File: src/rtl/pipe_hazard_ctrl_pkg.sv
// Shared definitions for the pipeline sequencing controller:
// FSM state encoding and default multi-cycle latency.
package pipe_ctrl_pkg;

  typedef enum logic [1:0] {
    RUN      = 2'd0,
    MC_WAIT  = 2'd1,
    MC_ISSUE = 2'd2
  } state_t;

  // Default number of stall cycles before a mult/div issues.
  localparam int MC_LAT_DEFAULT = 4;

  // The multi-cycle countdown must hold MC_LAT-1 for MC_LAT up to 15.
  localparam int MC_CNT_W = 4;

endpackage

File: src/rtl/pipe_hazard_ctrl_if.sv
// Signal bundle between the ID-stage hazard sources and the pipeline
// register enables driven by pipe_hazard_ctrl.
//
// Timing contract: there is no valid/ready pair on this bundle. Every
// input is a level sampled by the controller at posedge clk. Every output
// is a combinational level that settles before the negedge, where the
// PC, IF/ID and ID/EX registers sample it. The controller never applies
// back-pressure except through pc_write/if_id_write.
interface pipe_hazard_ctrl_if #(
  parameter int CNT_W = 16
);
  import pipe_ctrl_pkg::*;

  // ID / EX hazard sources
  logic [4:0]       id_rs;
  logic [4:0]       id_rt;
  logic             id_uses_rt;
  logic             ex_mem_read;
  logic [4:0]       ex_rt;
  logic             id_branch_taken;
  logic             id_mc_op;

  // Pipeline register controls
  logic             pc_write;
  logic             if_id_write;
  logic             if_id_flush;
  logic             id_ex_bubble;
  logic             mc_busy;
  logic [CNT_W-1:0] stall_count;

  // Current FSM state, for observation only
  state_t           dbg_state;

  // Pipeline side: drives the hazard sources, receives the controls.
  modport master (
    output id_rs, id_rt, id_uses_rt, ex_mem_read, ex_rt,
           id_branch_taken, id_mc_op,
    input  pc_write, if_id_write, if_id_flush, id_ex_bubble, mc_busy,
           stall_count, dbg_state
  );

  // Controller side.
  modport slave (
    input  id_rs, id_rt, id_uses_rt, ex_mem_read, ex_rt,
           id_branch_taken, id_mc_op,
    output pc_write, if_id_write, if_id_flush, id_ex_bubble, mc_busy,
           stall_count, dbg_state
  );

endinterface

File: src/rtl/pipe_hazard_ctrl_load_use.sv
// Load-use hazard detector: the load in EX writes a register that the
// instruction in ID reads. Register $zero is never a real dependency.
module load_use_detect
  import pipe_ctrl_pkg::*;
(
  input  logic [4:0] id_rs_i,
  input  logic [4:0] id_rt_i,
  input  logic       id_uses_rt_i,
  input  logic       ex_mem_read_i,
  input  logic [4:0] ex_rt_i,
  output logic       load_use_o
);

  // Match the load destination against the live source operands of ID.
  always_comb begin
    load_use_o = ex_mem_read_i && (ex_rt_i != 5'd0) &&
                 ((ex_rt_i == id_rs_i) || (id_uses_rt_i && (ex_rt_i == id_rt_i)));
  end

endmodule

File: src/rtl/pipe_hazard_ctrl.sv
// Pipeline sequencing controller for the 5-stage MIPS core. Decides each
// cycle whether PC and IF/ID advance, whether IF/ID is flushed and whether
// a bubble is injected into ID/EX. Priority: load-use > multi-cycle > branch.
module pipe_hazard_ctrl
  import pipe_ctrl_pkg::*;
#(
  parameter int MC_LAT = MC_LAT_DEFAULT,
  parameter int CNT_W  = 16
) (
  input  logic                clk,
  input  logic                rst,
  pipe_hazard_ctrl_if.slave   bus
);

  state_t              state_q, state_d;
  logic [MC_CNT_W-1:0] mc_cnt_q, mc_cnt_d;
  logic [CNT_W-1:0]    stall_cnt_q, stall_cnt_d;

  logic load_use;
  logic pc_write;
  logic if_id_write;
  logic if_id_flush;
  logic id_ex_bubble;
  logic mc_busy;

  load_use_detect u_load_use (
    .id_rs_i       (bus.id_rs),
    .id_rt_i       (bus.id_rt),
    .id_uses_rt_i  (bus.id_uses_rt),
    .ex_mem_read_i (bus.ex_mem_read),
    .ex_rt_i       (bus.ex_rt),
    .load_use_o    (load_use)
  );

  // State, countdown and stall counter registers; async clear on rst low.
  always_ff @(posedge clk or negedge rst) begin
    if (!rst) begin
      state_q     <= RUN;
      mc_cnt_q    <= '0;
      stall_cnt_q <= '0;
    end else begin
      state_q     <= state_d;
      mc_cnt_q    <= mc_cnt_d;
      stall_cnt_q <= stall_cnt_d;
    end
  end

  // Next state and output decode. Defaults are the stall/reset values, so
  // while rst is low the outputs sit at their reset levels combinationally.
  always_comb begin
    state_d      = state_q;
    mc_cnt_d     = mc_cnt_q;
    pc_write     = 1'b0;
    if_id_write  = 1'b0;
    if_id_flush  = 1'b0;
    id_ex_bubble = 1'b1;
    mc_busy      = 1'b0;

    if (rst) begin
      unique case (state_q)
        RUN: begin
          if (load_use) begin
            state_d = RUN;
          end else if (bus.id_mc_op) begin
            // The detection cycle itself is the first of MC_LAT stalls.
            mc_cnt_d = MC_CNT_W'(MC_LAT - 1);
            state_d  = (MC_LAT == 1) ? MC_ISSUE : MC_WAIT;
          end else begin
            pc_write     = 1'b1;
            if_id_write  = 1'b1;
            if_id_flush  = bus.id_branch_taken;
            id_ex_bubble = 1'b0;
          end
        end
        MC_WAIT: begin
          // Inputs are ignored: any load in EX has drained by now.
          mc_busy  = 1'b1;
          mc_cnt_d = mc_cnt_q - 1'b1;
          if (mc_cnt_q == MC_CNT_W'(1)) begin
            state_d = MC_ISSUE;
          end
        end
        MC_ISSUE: begin
          // id_mc_op is ignored here so the held op does not re-trigger.
          if (load_use) begin
            state_d = MC_ISSUE;
          end else begin
            pc_write     = 1'b1;
            if_id_write  = 1'b1;
            if_id_flush  = bus.id_branch_taken;
            id_ex_bubble = 1'b0;
            state_d      = RUN;
          end
        end
        default: begin
          state_d = RUN;
        end
      endcase
    end
  end

  // Saturating count of cycles in which the PC was held.
  always_comb begin
    stall_cnt_d = stall_cnt_q;
    if (!pc_write && (stall_cnt_q != {CNT_W{1'b1}})) begin
      stall_cnt_d = stall_cnt_q + 1'b1;
    end
  end

  // Drive the bundle outputs.
  always_comb begin
    bus.pc_write     = pc_write;
    bus.if_id_write  = if_id_write;
    bus.if_id_flush  = if_id_flush;
    bus.id_ex_bubble = id_ex_bubble;
    bus.mc_busy      = mc_busy;
    bus.stall_count  = stall_cnt_q;
    bus.dbg_state    = state_q;
  end

endmodule
File: src/flat_wrapper.sv
// flat-port wrapper written by rule: the top's interface ports become plain ports
module pipe_hazard_ctrl_flat import pipe_ctrl_pkg::*;
#(
  parameter int MC_LAT = MC_LAT_DEFAULT,
  parameter int CNT_W  = 16
)
  (clk, rst, bus_id_rs, bus_id_rt, bus_id_uses_rt, bus_ex_mem_read, bus_ex_rt, bus_id_branch_taken, bus_id_mc_op, bus_pc_write, bus_if_id_write, bus_if_id_flush, bus_id_ex_bubble, bus_mc_busy, bus_stall_count, bus_dbg_state);
  pipe_hazard_ctrl_if #(.CNT_W(CNT_W)) bus_i ();
  input  logic clk;
  input  logic rst;
  input wire logic [$bits(bus_i.id_rs)-1:0] bus_id_rs;
  input wire logic [$bits(bus_i.id_rt)-1:0] bus_id_rt;
  input wire logic [$bits(bus_i.id_uses_rt)-1:0] bus_id_uses_rt;
  input wire logic [$bits(bus_i.ex_mem_read)-1:0] bus_ex_mem_read;
  input wire logic [$bits(bus_i.ex_rt)-1:0] bus_ex_rt;
  input wire logic [$bits(bus_i.id_branch_taken)-1:0] bus_id_branch_taken;
  input wire logic [$bits(bus_i.id_mc_op)-1:0] bus_id_mc_op;
  output wire logic [$bits(bus_i.pc_write)-1:0] bus_pc_write;
  output wire logic [$bits(bus_i.if_id_write)-1:0] bus_if_id_write;
  output wire logic [$bits(bus_i.if_id_flush)-1:0] bus_if_id_flush;
  output wire logic [$bits(bus_i.id_ex_bubble)-1:0] bus_id_ex_bubble;
  output wire logic [$bits(bus_i.mc_busy)-1:0] bus_mc_busy;
  output wire logic [$bits(bus_i.stall_count)-1:0] bus_stall_count;
  output wire logic [$bits(bus_i.dbg_state)-1:0] bus_dbg_state;
  assign bus_i.id_rs = bus_id_rs;
  assign bus_i.id_rt = bus_id_rt;
  assign bus_i.id_uses_rt = bus_id_uses_rt;
  assign bus_i.ex_mem_read = bus_ex_mem_read;
  assign bus_i.ex_rt = bus_ex_rt;
  assign bus_i.id_branch_taken = bus_id_branch_taken;
  assign bus_i.id_mc_op = bus_id_mc_op;
  assign bus_pc_write = bus_i.pc_write;
  assign bus_if_id_write = bus_i.if_id_write;
  assign bus_if_id_flush = bus_i.if_id_flush;
  assign bus_id_ex_bubble = bus_i.id_ex_bubble;
  assign bus_mc_busy = bus_i.mc_busy;
  assign bus_stall_count = bus_i.stall_count;
  assign bus_dbg_state = bus_i.dbg_state;
  pipe_hazard_ctrl #(.MC_LAT(MC_LAT), .CNT_W(CNT_W)) u_core (.clk(clk), .rst(rst), .bus(bus_i));
endmodule
File: config.mk
export PLATFORM = ihp-sg13g2
export DESIGN_NAME = pipe_hazard_ctrl_flat
export DESIGN_NICKNAME = d
export VERILOG_FILES = /design/src/rtl/pipe_hazard_ctrl_pkg.sv /design/src/rtl/pipe_hazard_ctrl_if.sv /design/src/rtl/pipe_hazard_ctrl_load_use.sv /design/src/rtl/pipe_hazard_ctrl.sv /design/src/flat_wrapper.sv
export SDC_FILE = /design/constraint.sdc
export NUM_CORES = 1
export LEC_CHECK = 0
export ABC_AREA = 1
export BUFFER_PORTS_ARGS = -buffer_cell sg13g2_buf_1
export CAP_MARGIN = 5
export CORE_MARGIN = 22
export CORE_UTILIZATION = 30
export CTS_BUF_LIST = sg13g2_buf_2
export CTS_CLUSTER_DIAMETER = 30
export CTS_CLUSTER_SIZE = 4
export DETAILED_ROUTE_END_ITERATION = 6
export GPL_TIMING_DRIVEN = 0
export PLACE_DENSITY_LB_ADDON = 0.2
export SYNTH_ARGS = -nofsm -noshare
export SYNTH_HDL_FRONTEND = slang
export SYNTH_SLANG_ARGS = --single-unit
export TNS_END_PERCENT = 50
File: constraint.sdc
create_clock -name clk -period 2.85 [get_ports clk]
set_input_delay 0.285 -clock clk [delete_from_list [all_inputs] [get_ports clk]]
set_output_delay 0.285 -clock clk [all_outputs]
set_load 0.02 [all_outputs]
**Word-level counts from Yosys, hierarchy flattened**

Index checks and enable logic that the tools add are counted.

- Bits in registers: 22
- Latch bits: 0
- RAM bits: 0
- Memory bits (read-only): 0
- Logic and storage cells: 51
- Memories kept: 0

- $add $sub $neg: 2
- $mul: 0
- Div/mod/pow operators: 0
- Order comparisons: 0
- Equal/unequal tests: 10
- Shift-type cells: 0
- Multiplexer cells: 25
- Bitwise operators: 0
- Reduce and logical (&&, ||, !) cells: 11

Operator list:

| kind | count |
|---|---|
| adder 16 x 1 -> 16 bit, second input constant | 1 |
| != test 16 bit, second input constant | 1 |
| two-way mux 1 bit | 14 |
| equality test 5 bit | 2 |
| two-way mux 2 bit | 4 |
| two-way mux 4 bit | 2 |
| case mux 4 bit (2 select lines) | 1 |
| case mux 1 bit (2 select lines) | 3 |
| case mux 2 bit (3 select lines) | 1 |
| nonzero test 5 bit | 1 |
| equality test 4 x 1 -> 1 bit, second input constant | 1 |
| logical AND 1 bit | 4 |
| != test 2 bit, second input constant | 2 |
| AND reduction 4 bit | 1 |
| subtractor 4 x 1 -> 4 bit, second input constant | 1 |
| != test 3 x 2 -> 1 bit, second input constant | 1 |
| AND reduction 3 bit | 1 |
| equality test 2 x 1 -> 1 bit, second input constant | 1 |
| equality test 2 bit, second input constant | 1 |
| logical NOT 2 bit | 1 |
| != test 2 x 1 -> 1 bit, second input constant | 1 |
| nonzero test 2 bit | 1 |
| logical NOT 1 bit | 1 |
| logical OR 1 bit | 1 |

**Logic depth before layout (Yosys ltp)**

Gate-level depths: netlist (run 1).

- Depth in word-level cells: 9
- Mapped depth: 11
- Mapped depth without buffers: 11

**Cells and area by module**

A second synthesis (run 1) with hierarchy kept.

- Cells, all modules: 191
- Area total of the unflattened synthesis: 2625.4 um2

Modules (own cells, without submodules):

| module | instances | cells an instance | area each (um2) | seq. area each (um2) |
|---|---|---|---|---|
| pipe_hazard_ctrl | 1 | 157 | 2311.5 | 1077.8 |
| load_use_detect | 1 | 34 | 313.9 | 0.0 |

**Worst setup path after synthesis (run 1)**

Ideal clock, no wire load.

- Kind: flip-flop to flip-flop
- Start: register u_core.stall_cnt_q[0] (netlist: u_core.bus.stall_count[0])
- End: register u_core.stall_cnt_q[4] (netlist: u_core.bus.stall_count[4])
- Arrival time: 1.658 ns
- Required time: 2.731 ns
- Setup slack: 1.073 ns
- Cell stages (with the launch flop): 12
- Path buffers: 1
- Path through: dfrbpq_1 -> nand2_2 -> nor3_2 -> nand4_1 -> nor3_2 -> nand3_1 -> nor3_2 -> nand3_1 -> nand2_2 -> buf_8 -> nand2_2 -> nand2_1

- Word-level cells in the longest chain between the ends: 2
- Elaborated cells between the ends (all ways): 3
- Those cells by class: add/sub: 1; eq/ne: 1; reduce/logical: 1

RTL lines:

| element | line | text |
|---|---|---|
| start, declared | pipe_hazard_ctrl.sv:17 | `logic [CNT_W-1:0] stall_cnt_q, stall_cnt_d;` |
| start signal, assigned | pipe_hazard_ctrl.sv:44 | `stall_cnt_q <= stall_cnt_d;` |
| branches (longest 2 deep; another with adder 16 x 1 -> 16 bit) | -- |  |

Parallel ways; which one is timed is not known.
A chain may end at the register's enable or synchronous reset.

**Worst setup path after layout (run 1)**

- Start: register u_core.stall_cnt_q[0] (netlist: u_core.bus.stall_count[0])
- End: register u_core.stall_cnt_q[1] (netlist: u_core.bus.stall_count[1])

Same word-level chain as after synthesis.

==> results_dict.tcl, run 1 <==
set metrics [dict create \
    status "completed" \
    hold_path.class "reg -> reg" \
    crit_type "reg -> reg" \
    rsz0062_at_grt "no" \
    cts.clk_slew.worst_paths_ns 0.07 \
    core_um2 7890 \
    cts_buffers 5 \
    grt_max_degree 9 \
    crit_chain "nand2_2, nor3_2, nand4_1, nor3_2, nand3_1, nor3_2, nand3_1, nand2_2, buf_8, buf_1, nand2_2, nand2_1" \
    dp_hpwl_um 4170 \
    drv_cap 0 \
    finalNetCount 256 \
    area.growth.synth_to_final_pct 17.4 \
    multi_input_area_um2 1260 \
    cts_max_path_buffers 2 \
    cpPeakStageDelay_ns 0.27 \
    hold_depth 2 \
    cts_tree "built" \
    cts_setup_buffers 0 \
    synth_flop_cell "dfrbpq_1" \
    start_util_pct 31.6 \
    arrival_ns 2.42 \
    fin_skew_ns 0.00318 \
    finalCritPeriodShare_pct 82.3 \
    vias_per_cell 5.26 \
    yosys-top-cells-area "dfrbpq_1 (43%), nand2_1 (9.0%), nand3_1 (7.3%)" \
    finalHoldViolCount 0 \
    tightestPinTransition_ns 0.272 \
    syn_inst 176 \
    fp.dieArea_um2 18300 \
    clk_latency_ns 0.19 \
    slew_headroom_pct 89.1 \
    syn_area_per_cell_um2 14.2 \
    worstPathRequired_ns 2.93 \
    metal2_length_um 2910 \
    synth_most_common_cell "nand2_1" \
    drtIter0Drc 31 \
    ys_warn_count 1 \
    drv_slew 0 \
    track_usage_pct 4.03 \
    diodes 0 \
    synth_cell_types 22 \
    wl_per_cell_um 21.8 \
    ys_ff_latch 22 \
    cp_max_fo 8 \
    seq_area_um2 1080 \
    wl_metal3_um 2180 \
    startpoint_type "register" \
    synth_top_area_cell "dfrbpq_1" \
    grt_overflow 0 \
    ys_seq_area_share_pct 43.3 \
    drtPass1Iterations 4 \
    slowest_stage "dfrbpq_1" \
    clock.fmax_mhz 426 \
    synth_top_area_share_pct 43.3 \
    tap_cells 0 \
    cts-root-buf "buf_2" \
    htreeDepth 2 \
    grt_pass1_vias 1273 \
    die_w_um 135 \
    gp_congestion 0.489 \
    die_y_um 135 \
    holdWs_ns 0.307 \
    grt_pass1_wl_um 7960 \
    ys_top_cells_by_count "nand2_1 (31), dfrbpq_1 (22), inv_1 (20), nand3_1 (20), nand2_2 (12)" \
    wirelength_um 5120 \
    fin_crit_ns 2.35 \
    fin_tns_setup_ns 0 \
    r2r_cells 12 \
    synth_fp_nets 197 \
    drive_above_1_share_pct 9.36 \
    antenna_found_initial 0 \
    cp-end-kind "register" \
    fillers 535 \
    io_pins 44 \
    syn_area_um2 2490 \
    setup_viol 0 \
    route.metal4.wl_um 28 \
    ant_nets 0 \
    irDropWorstVdd_v 0.00297 \
    port_buffers 43 \
    clock-sinks 22 \
    vias 1235 \
    drv_fanout 0 \
    powerDensity_nw_per_um2 352 \
    postCtsHoldBufs 0 \
    rows 23 \
    drc 0 \
    leakage_uw 0.317 \
    cts_resized 0 \
]
[stage by stage]
stage | worst slack (ns) | utilization (%) | cells | total power, uW | cell area [um^2]
after detailed placement | 0.497 | 36.4 | 228 | 943 | 2870
after CTS | 0.461 | 37.1 | 235 | 1050 | 2920
after global placement | 0.755 | 35.5 | 219 | 931 | 2800
final | 0.504 | 37.1 | 235 | 1030 | 2920
after global routing | 0.216 | 37.1 | 235 | 1100 | 2920
after floorplan | 1.07 | - | 176 | 829 | 2490
[worst max-delay path, delay by kind of cell, from the launching register on]
kind,cells,cell delay [ns]
buf+inv,2,0.34
flops,1,0.27
simple gates,10,1.62
[flip-flops by register name, indices dropped and copies added, names as in the netlist]
signal / flops
u_core.bus.dbg_state: 2
u_core.bus.stall_count: 16
u_core.mc_cnt_q: 4
[path summary, 6_finish.rpt]
| kind | start | endpoint | slack, ns |
|---|---|---|---|
| worst max register to register | u_core.bus.stall_count[0] | u_core.bus.stall_count[1] | 0.50 |
| worst min register to register | u_core.bus.stall_count[3] | u_core.bus.stall_count[3] | 0.31 |
| max in group asynchronous | rst | u_core.bus.stall_count[7] | 2.16 |
| worst min-delay path | u_core.bus.stall_count[3] | u_core.bus.stall_count[3] | 0.31 |
| min in group asynchronous | rst | u_core.bus.stall_count[14] | 0.54 |
| worst max-delay path | u_core.bus.stall_count[0] | u_core.bus.stall_count[1] | 0.50 |
[cell families (layout without fill, tap and decap cells)]
logic type | after synthesis | count (layout) | share of synthesized area (%)
XOR/XNOR | 16 | 16 | 9.32
AND/OR/NAND/NOR | 97 | 97 | 34.8
AO/OA/AOI/OAI | 17 | 17 | 6.34
buffers and inverters | 24 | 83 | 6.26
flip-flops | 22 | 22 | 43.3
[layout by cell type, fill, tap and decap left out]
cell type	n
nand3_1	20
buf_1	54
nand4_1	2
buf_2	6
nand2_2	12
dfrbpq_1	22
nand2_1	31
nor2b_1	11
inv_1	22
buf_8	1
nand2b_1	1
xor2_1	7
o21ai_1	10
nor3_1	3
xnor2_1	9
a21oi_1	6
nor3_2	3
nor2_1	8
nand3b_1	1
and2_1	1
a21o_1	1
nor4_1	4
[power by group]
| part | switching (uW) | internal (uW) | total (uW) |
|---|---|---|---|
| logic | 200 | 136 | 336 |
| registers | 59.1 | 530 | 589 |
| clock network | 66.5 | 37.3 | 104 |
[area by class of cell]
cell class              instances  area share (%)
clock inverters                 2           0.372
flip-flops and latches         22            36.8
plain buffers                   4            1.61
multi-input cells             130            43.0
inverters                      20            3.72
repair buffers                 52            12.9
clock buffers                   5            1.55
[metal layers]
layer | global-route usage, % | part of all wire (%) | vias up
Metal1 | - | - | 703
Metal4 | 0 | 0.55 | 0
Metal2 | 10.4 | 57 | 526
Metal3 | 6.24 | 43 | 6
Metal5 | 0 | 0 | -
(Power assumes the default switching activity.)
==> inputs of run 2 (changes only) <==
==> constraint.sdc (replaced) <==
create_clock -name clk -period 2.3 [get_ports clk]
set_input_delay 0.23 -clock clk [delete_from_list [all_inputs] [get_ports clk]]
set_output_delay 0.23 -clock clk [all_outputs]
set_load 0.02 [all_outputs]
==> run 2 against run 1 <==
Net effect:
- worst setup slack lost 0.25 ns
- largest cell class unchanged
- non-clock buffer count grew 4
- largest power group unchanged
- cell area grew 1.1%
- sequential power grew 24%
- sequential share of layout area shrank 0.41 points
- power grew 24%
- hold slack gained 0.0014 ns
- register-to-register slack lost 0.25 ns
- flip-flop and latch count is the same
- critical path depth grew 1
==> results_dict.tcl, run 2 (synthesis gave the netlist of run 1 again) <==
set metrics [dict create \
    p_sw_uw 405 \
    slew_headroom_pct 90.1 \
    final_common_cell "buf_1" \
    clock.fmax_mhz 490 \
    fin_crit_ns 2.04 \
    reg2reg_to "u_core.bus.stall_count[1]" \
    drv_slew 0 \
    grt_overflow 0 \
    drv_fanout 0 \
    wl_per_cell_um 21.7 \
    die_y_um 135 \
    vias 1255 \
    drtIter0Drc 34 \
    switching_share_pct 31.7 \
    rows 23 \
    vias_per_cell 5.25 \
    tightestPinTransition_ns 0.247 \
    area.growth.synth_to_final_pct 18.7 \
    layout.cells.most_common_list "buf_1 (56), nand2_1 (31), inv_1 (22), dfrbpq_1 (22), nand3_1 (20)" \
    largest_reg_flops 16 \
    holdWs_ns 0.308 \
    cts_tree "built" \
    core_um2 7890 \
    port_buffers 43 \
    rsz0062_at_grt "no" \
    crit_end "u_core.bus.stall_count[1]" \
    internal_power_uw 872 \
    irDropWorstVdd_v 0.00368 \
    clock-sinks 22 \
    powerDensity_nw_per_um2 432 \
    antenna_found_initial 0 \
    r2r-start "u_core.bus.stall_count[0]" \
    finalNetCount 260 \
    r2r_cells 13 \
    finalHoldViolCount 0 \
    wirelength_um 5190 \
    diodes 0 \
    startpoint_type "register" \
    cts_max_path_buffers 2 \
    htreeDepth 2 \
    design_area_um2 2960 \
    setup_viol 0 \
    cts-root-buf "buf_2" \
    grt_pass1_vias 1279 \
    p_seq_share_pct 57.1 \
    hold_path.class "reg -> reg" \
    arrival_ns 2.12 \
    start_util_pct 31.6 \
    fin_skew_ns 0.00655 \
    p_comb_share_pct 32.8 \
    die_w_um 135 \
    grt_max_degree 9 \
    postCtsHoldBufs 0 \
    drv_cap 0 \
    grt_pass1_wl_um 7980 \
    io_pins 44 \
    ant_nets 0 \
    track_usage_pct 4.04 \
    p_total_uw 1280 \
    clock_power_share_pct 10.1 \
    finalCritPeriodShare_pct 88.8 \
    r2r_slack_ns 0.26 \
    status "completed" \
    cp-end-kind "register" \
    dp_hpwl_um 4170 \
    cts_buffers 5 \
    clk_latency_ns 0.19 \
    placed_area_um2 2870 \
    crit_start "u_core.bus.stall_count[0]" \
    fp.dieArea_um2 18300 \
    cts.clk_slew.worst_paths_ns 0.07 \
    drtPass1Iterations 4 \
    tap_cells 0 \
    gp_congestion 0.489 \
    drive_above_1_share_pct 10.0 \
    leakage_uw 0.315 \
    worstPathRequired_ns 2.38 \
    drc 0 \
    cp_max_fo 8 \
    crit_type "reg -> reg" \
]
## run 2: how the worst min path moves through the flow
| stage | slack (ns) | end | depth (start not counted) | start |
|---|---|---|---|---|
| floorplan | 0.30 | u_core.mc_cnt_q[3] | 2 | u_core.mc_cnt_q[3] |
| global placement | 0.29 | u_core.bus.stall_count[8] | 2 | u_core.bus.stall_count[8] |
| detailed placement | 0.29 | u_core.bus.stall_count[3] | 2 | u_core.bus.stall_count[3] |
| CTS | 0.32 | u_core.bus.stall_count[3] | 2 | u_core.bus.stall_count[3] |
| global route | 0.34 | u_core.bus.stall_count[15] | 2 | u_core.bus.stall_count[15] |
| finish | 0.31 | u_core.bus.stall_count[3] | 2 | u_core.bus.stall_count[3] |
## run 2: worst max-delay path, stage by stage (launching register included)
cell and delay (ns):
dfrbpq_1 0.27, nand2_2 0.11, nor3_2 0.16, nand4_1 0.14, buf_2 0.12, nor3_2 0.13
nand3_1 0.17, nor3_2 0.17, nand3_1 0.17, buf_1 0.14, buf_2 0.10, buf_1 0.15
nand3_1 0.06, nand2_1 0.06
## run 2: timing repair
action,4_1_cts,5_1_grt
endpoints found under the hold margin,0,0
resized for setup,0,1
setup endpoints to repair,8,9
pin swaps,1,2
setup buffers,1,3
## run 2: power groups by stage
stage / clock network, uW / registers [uW] / logic, uW
5_1_grt: 151 / 741 / 476
2_1_floorplan: 0 / 769 / 258
4_1_cts: 137 / 732 / 429
3_3_place_gp: 0 / 741 / 413
3_5_place_dp: 0 / 741 / 427
6_report: 129 / 730 / 419
## run 2: routing by layer
metal	GRT usage (%)	part of all wire, %	routed length [um]	vias up
Metal1	-	-	-	710
Metal5	0	0	0	-
Metal2	10.4	57	2930	534
Metal4	0	0.94	49	0
Metal3	6.28	43	2210	11
## run 2: area by class of cell
type | count | area (um^2)
clock inverters | 2 | 10.9
multi-input cells | 130 | 1260
plain buffers | 4 | 47.2
inverters | 20 | 109
fillers | 536 | 4930
flip-flops and latches | 22 | 1080
repair buffers | 56 | 410
clock buffers | 5 | 45.4
## run 2: metrics by stage
stage | setup WS, ns | util (%) | instances | TNS, ns
floorplan | 0.523 | - | 176 | 0
global placement | 0.216 | 35.5 | 219 | 0
detailed placement | -0.0533 | 36.4 | 228 | -0.359
CTS | 0.0573 | 37.2 | 236 | 0
global route | 0.0680 | 37.5 | 239 | 0
finish | 0.258 | 37.5 | 239 | 0
==> inputs of run 3 (changes only) <==
--- a/config.mk
+++ b/config.mk
@@ -15,7 +15,7 @@
 export CTS_CLUSTER_SIZE = 4
 export DETAILED_ROUTE_END_ITERATION = 6
 export GPL_TIMING_DRIVEN = 0
-export PLACE_DENSITY_LB_ADDON = 0.2
+export PLACE_DENSITY = 0.47
 export SYNTH_ARGS = -nofsm -noshare
 export SYNTH_HDL_FRONTEND = slang
 export SYNTH_SLANG_ARGS = --single-unit
==> run 3 against run 2 <==
Net effect:
- worst setup slack worse by 0.013 ns
- wire length up 1.3%
- clock skew up 0.0021 ns
- sequential power about the same
- maximum frequency down 0.62%
- critical path type unchanged
- critical endpoint is now u_core.bus.stall_count[12]
==> results_dict.tcl, run 3 (synthesis gave the netlist of run 1 again) <==
set metrics [dict create \
    worstPathRequired_ns 2.39 \
    area.growth.synth_to_final_pct 18.7 \
    design_area_um2 2960 \
    drc 0 \
    vias 1243 \
    clock_power_share_pct 10.5 \
    crit_start "u_core.bus.stall_count[0]" \
    p_sw_uw 410 \
    cts_buffers 5 \
    internal_power_uw 872 \
    status "completed" \
    leakage_uw 0.310 \
    drive_above_1_share_pct 10.0 \
    p_comb_share_pct 32.7 \
    track_usage_pct 4.22 \
    fin_crit_ns 2.05 \
    finalHoldViolCount 0 \
    worstHoldStart "u_core.bus.stall_count[8]" \
    finalNetCount 260 \
    cpPeakStageDelay_ns 0.26 \
    wl_per_cell_um 22.0 \
    utilization_pct 37.5 \
    core_um2 7890 \
    layout.cells.most_common_list "buf_1 (56), nand2_1 (31), inv_1 (22), dfrbpq_1 (22), nand3_1 (20)" \
    fin_skew_ns 0.00869 \
    r2r-start "u_core.bus.stall_count[0]" \
    drtPass1Iterations 4 \
    cp-end-kind "register" \
    arrival_ns 2.15 \
    wirelength_um 5260 \
    largest_reg_flops 16 \
    route.metal4.wl_um 3 \
    slowest_stage "dfrbpq_1" \
    crit_chain "nand2_2, nor3_2, nand4_1, buf_2, nor3_2, nand3_1, nor3_2, nand3_1, buf_1, buf_2, buf_1, nand3_1, nand2_1" \
    instances_no_fill 239 \
    tap_cells 0 \
    grt_pass1_vias 1353 \
    diodes 0 \
    startpoint_type "register" \
    cts.clk_slew.worst_paths_ns 0.07 \
    fp.dieArea_um2 18300 \
    die_y_um 135 \
    grt_max_degree 9 \
    p_total_uw 1280 \
    clock-sinks 22 \
    p_seq_share_pct 56.8 \
    crit_type "reg -> reg" \
    vias_per_cell 5.20 \
    ant_nets 0 \
    cts_max_path_buffers 2 \
    drtIter0Drc 59 \
    start_util_pct 31.6 \
    rows 23 \
    io_pins 44 \
    port_buffers 43 \
    clock.fmax_mhz 487 \
    drv_cap 0 \
    drv_fanout 0 \
    gp_congestion 0.499 \
    hold_path.class "reg -> reg" \
    die_w_um 135 \
    setup_viol 0 \
    irDropWorstVdd_v 0.00248 \
    htreeDepth 2 \
    grt_overflow 0 \
    grt_pass1_wl_um 8380 \
    finalCritPeriodShare_pct 89.3 \
    drv_slew 0 \
    metal2_length_um 2970 \
    antenna_found_initial 0 \
    cp_max_fo 8 \
    powerDensity_nw_per_um2 434 \
    tightestPinTransition_ns 0.243 \
    post-place-cells 228 \
    dp_hpwl_um 4170 \
    clk_latency_ns 0.21 \
    cts_tree "built" \
    rsz0062_at_grt "no" \
    wl_metal3_um 2280 \
    switching_share_pct 32.0 \
    cts-root-buf "buf_2" \
    placed_area_um2 2870 \
    postCtsHoldBufs 0 \
    slew_headroom_pct 90.3 \
    final_common_cell "buf_1" \
]
[run 3: timing repair]
item                       in CTS  in global routing
setup endpoints to repair       8                  9
setup buffers                   1                  3
pin swaps                       2                  2
resized for setup               0                  1
[run 3: metal layers]
layer,part of all wire [%],up-vias,track usage [%]
Metal1,-,715,-
Metal3,43,2,6.84
Metal5,0,-,0
Metal4,0.057,0,0
Metal2,56,526,10.5
[run 3: path summary, 6_finish.rpt]
kind | endpoint | slack (ns) | cells past startpoint
worst min-delay path | u_core.bus.stall_count[8] | 0.31 | 2
worst max register to register | u_core.bus.stall_count[12] | 0.25 | 13
max in group asynchronous | u_core.bus.stall_count[5] | 1.69 | 3
worst max-delay path | u_core.bus.stall_count[12] | 0.25 | 13
worst min register to register | u_core.bus.stall_count[8] | 0.31 | 2
min in group asynchronous | u_core.bus.stall_count[14] | 0.47 | 3
[run 3: cell type report]
type	instances	area (um^2)
repair buffers	56	410
multi-input cells	130	1260
clock buffers	5	45.4
flip-flops and latches	22	1080
plain buffers	4	47.2
fillers	557	4930
clock inverters	2	10.9
inverters	20	109
[run 3: worst max-delay path, delay by kind of cell (launching register included)]
family	cells	cell delay [ns]
and+or+nand+nor	9	1.18
buffers and inverters	4	0.52
DFF	1	0.26
[run 3: power groups by stage]
| stage | clock network (uW) | logic, uW | registers (uW) |
|---|---|---|---|
| floorplan | 0 | 258 | 769 |
| global placement | 0 | 413 | 743 |
| detailed placement | 0 | 424 | 743 |
| CTS | 140 | 428 | 731 |
| global route | 151 | 481 | 741 |
| finish | 135 | 419 | 729 |
[run 3: per-stage QoR]
stage	hold slack (ns)	worst slack (ns)	TNS, ns
2_1_floorplan	0.297	0.523	0
3_3_place_gp	0.289	0.229	0
3_5_place_dp	0.290	-0.0390	-0.279
4_1_cts	0.311	0.0303	0
5_1_grt	0.326	0.0149	0
6_report	0.313	0.245	0
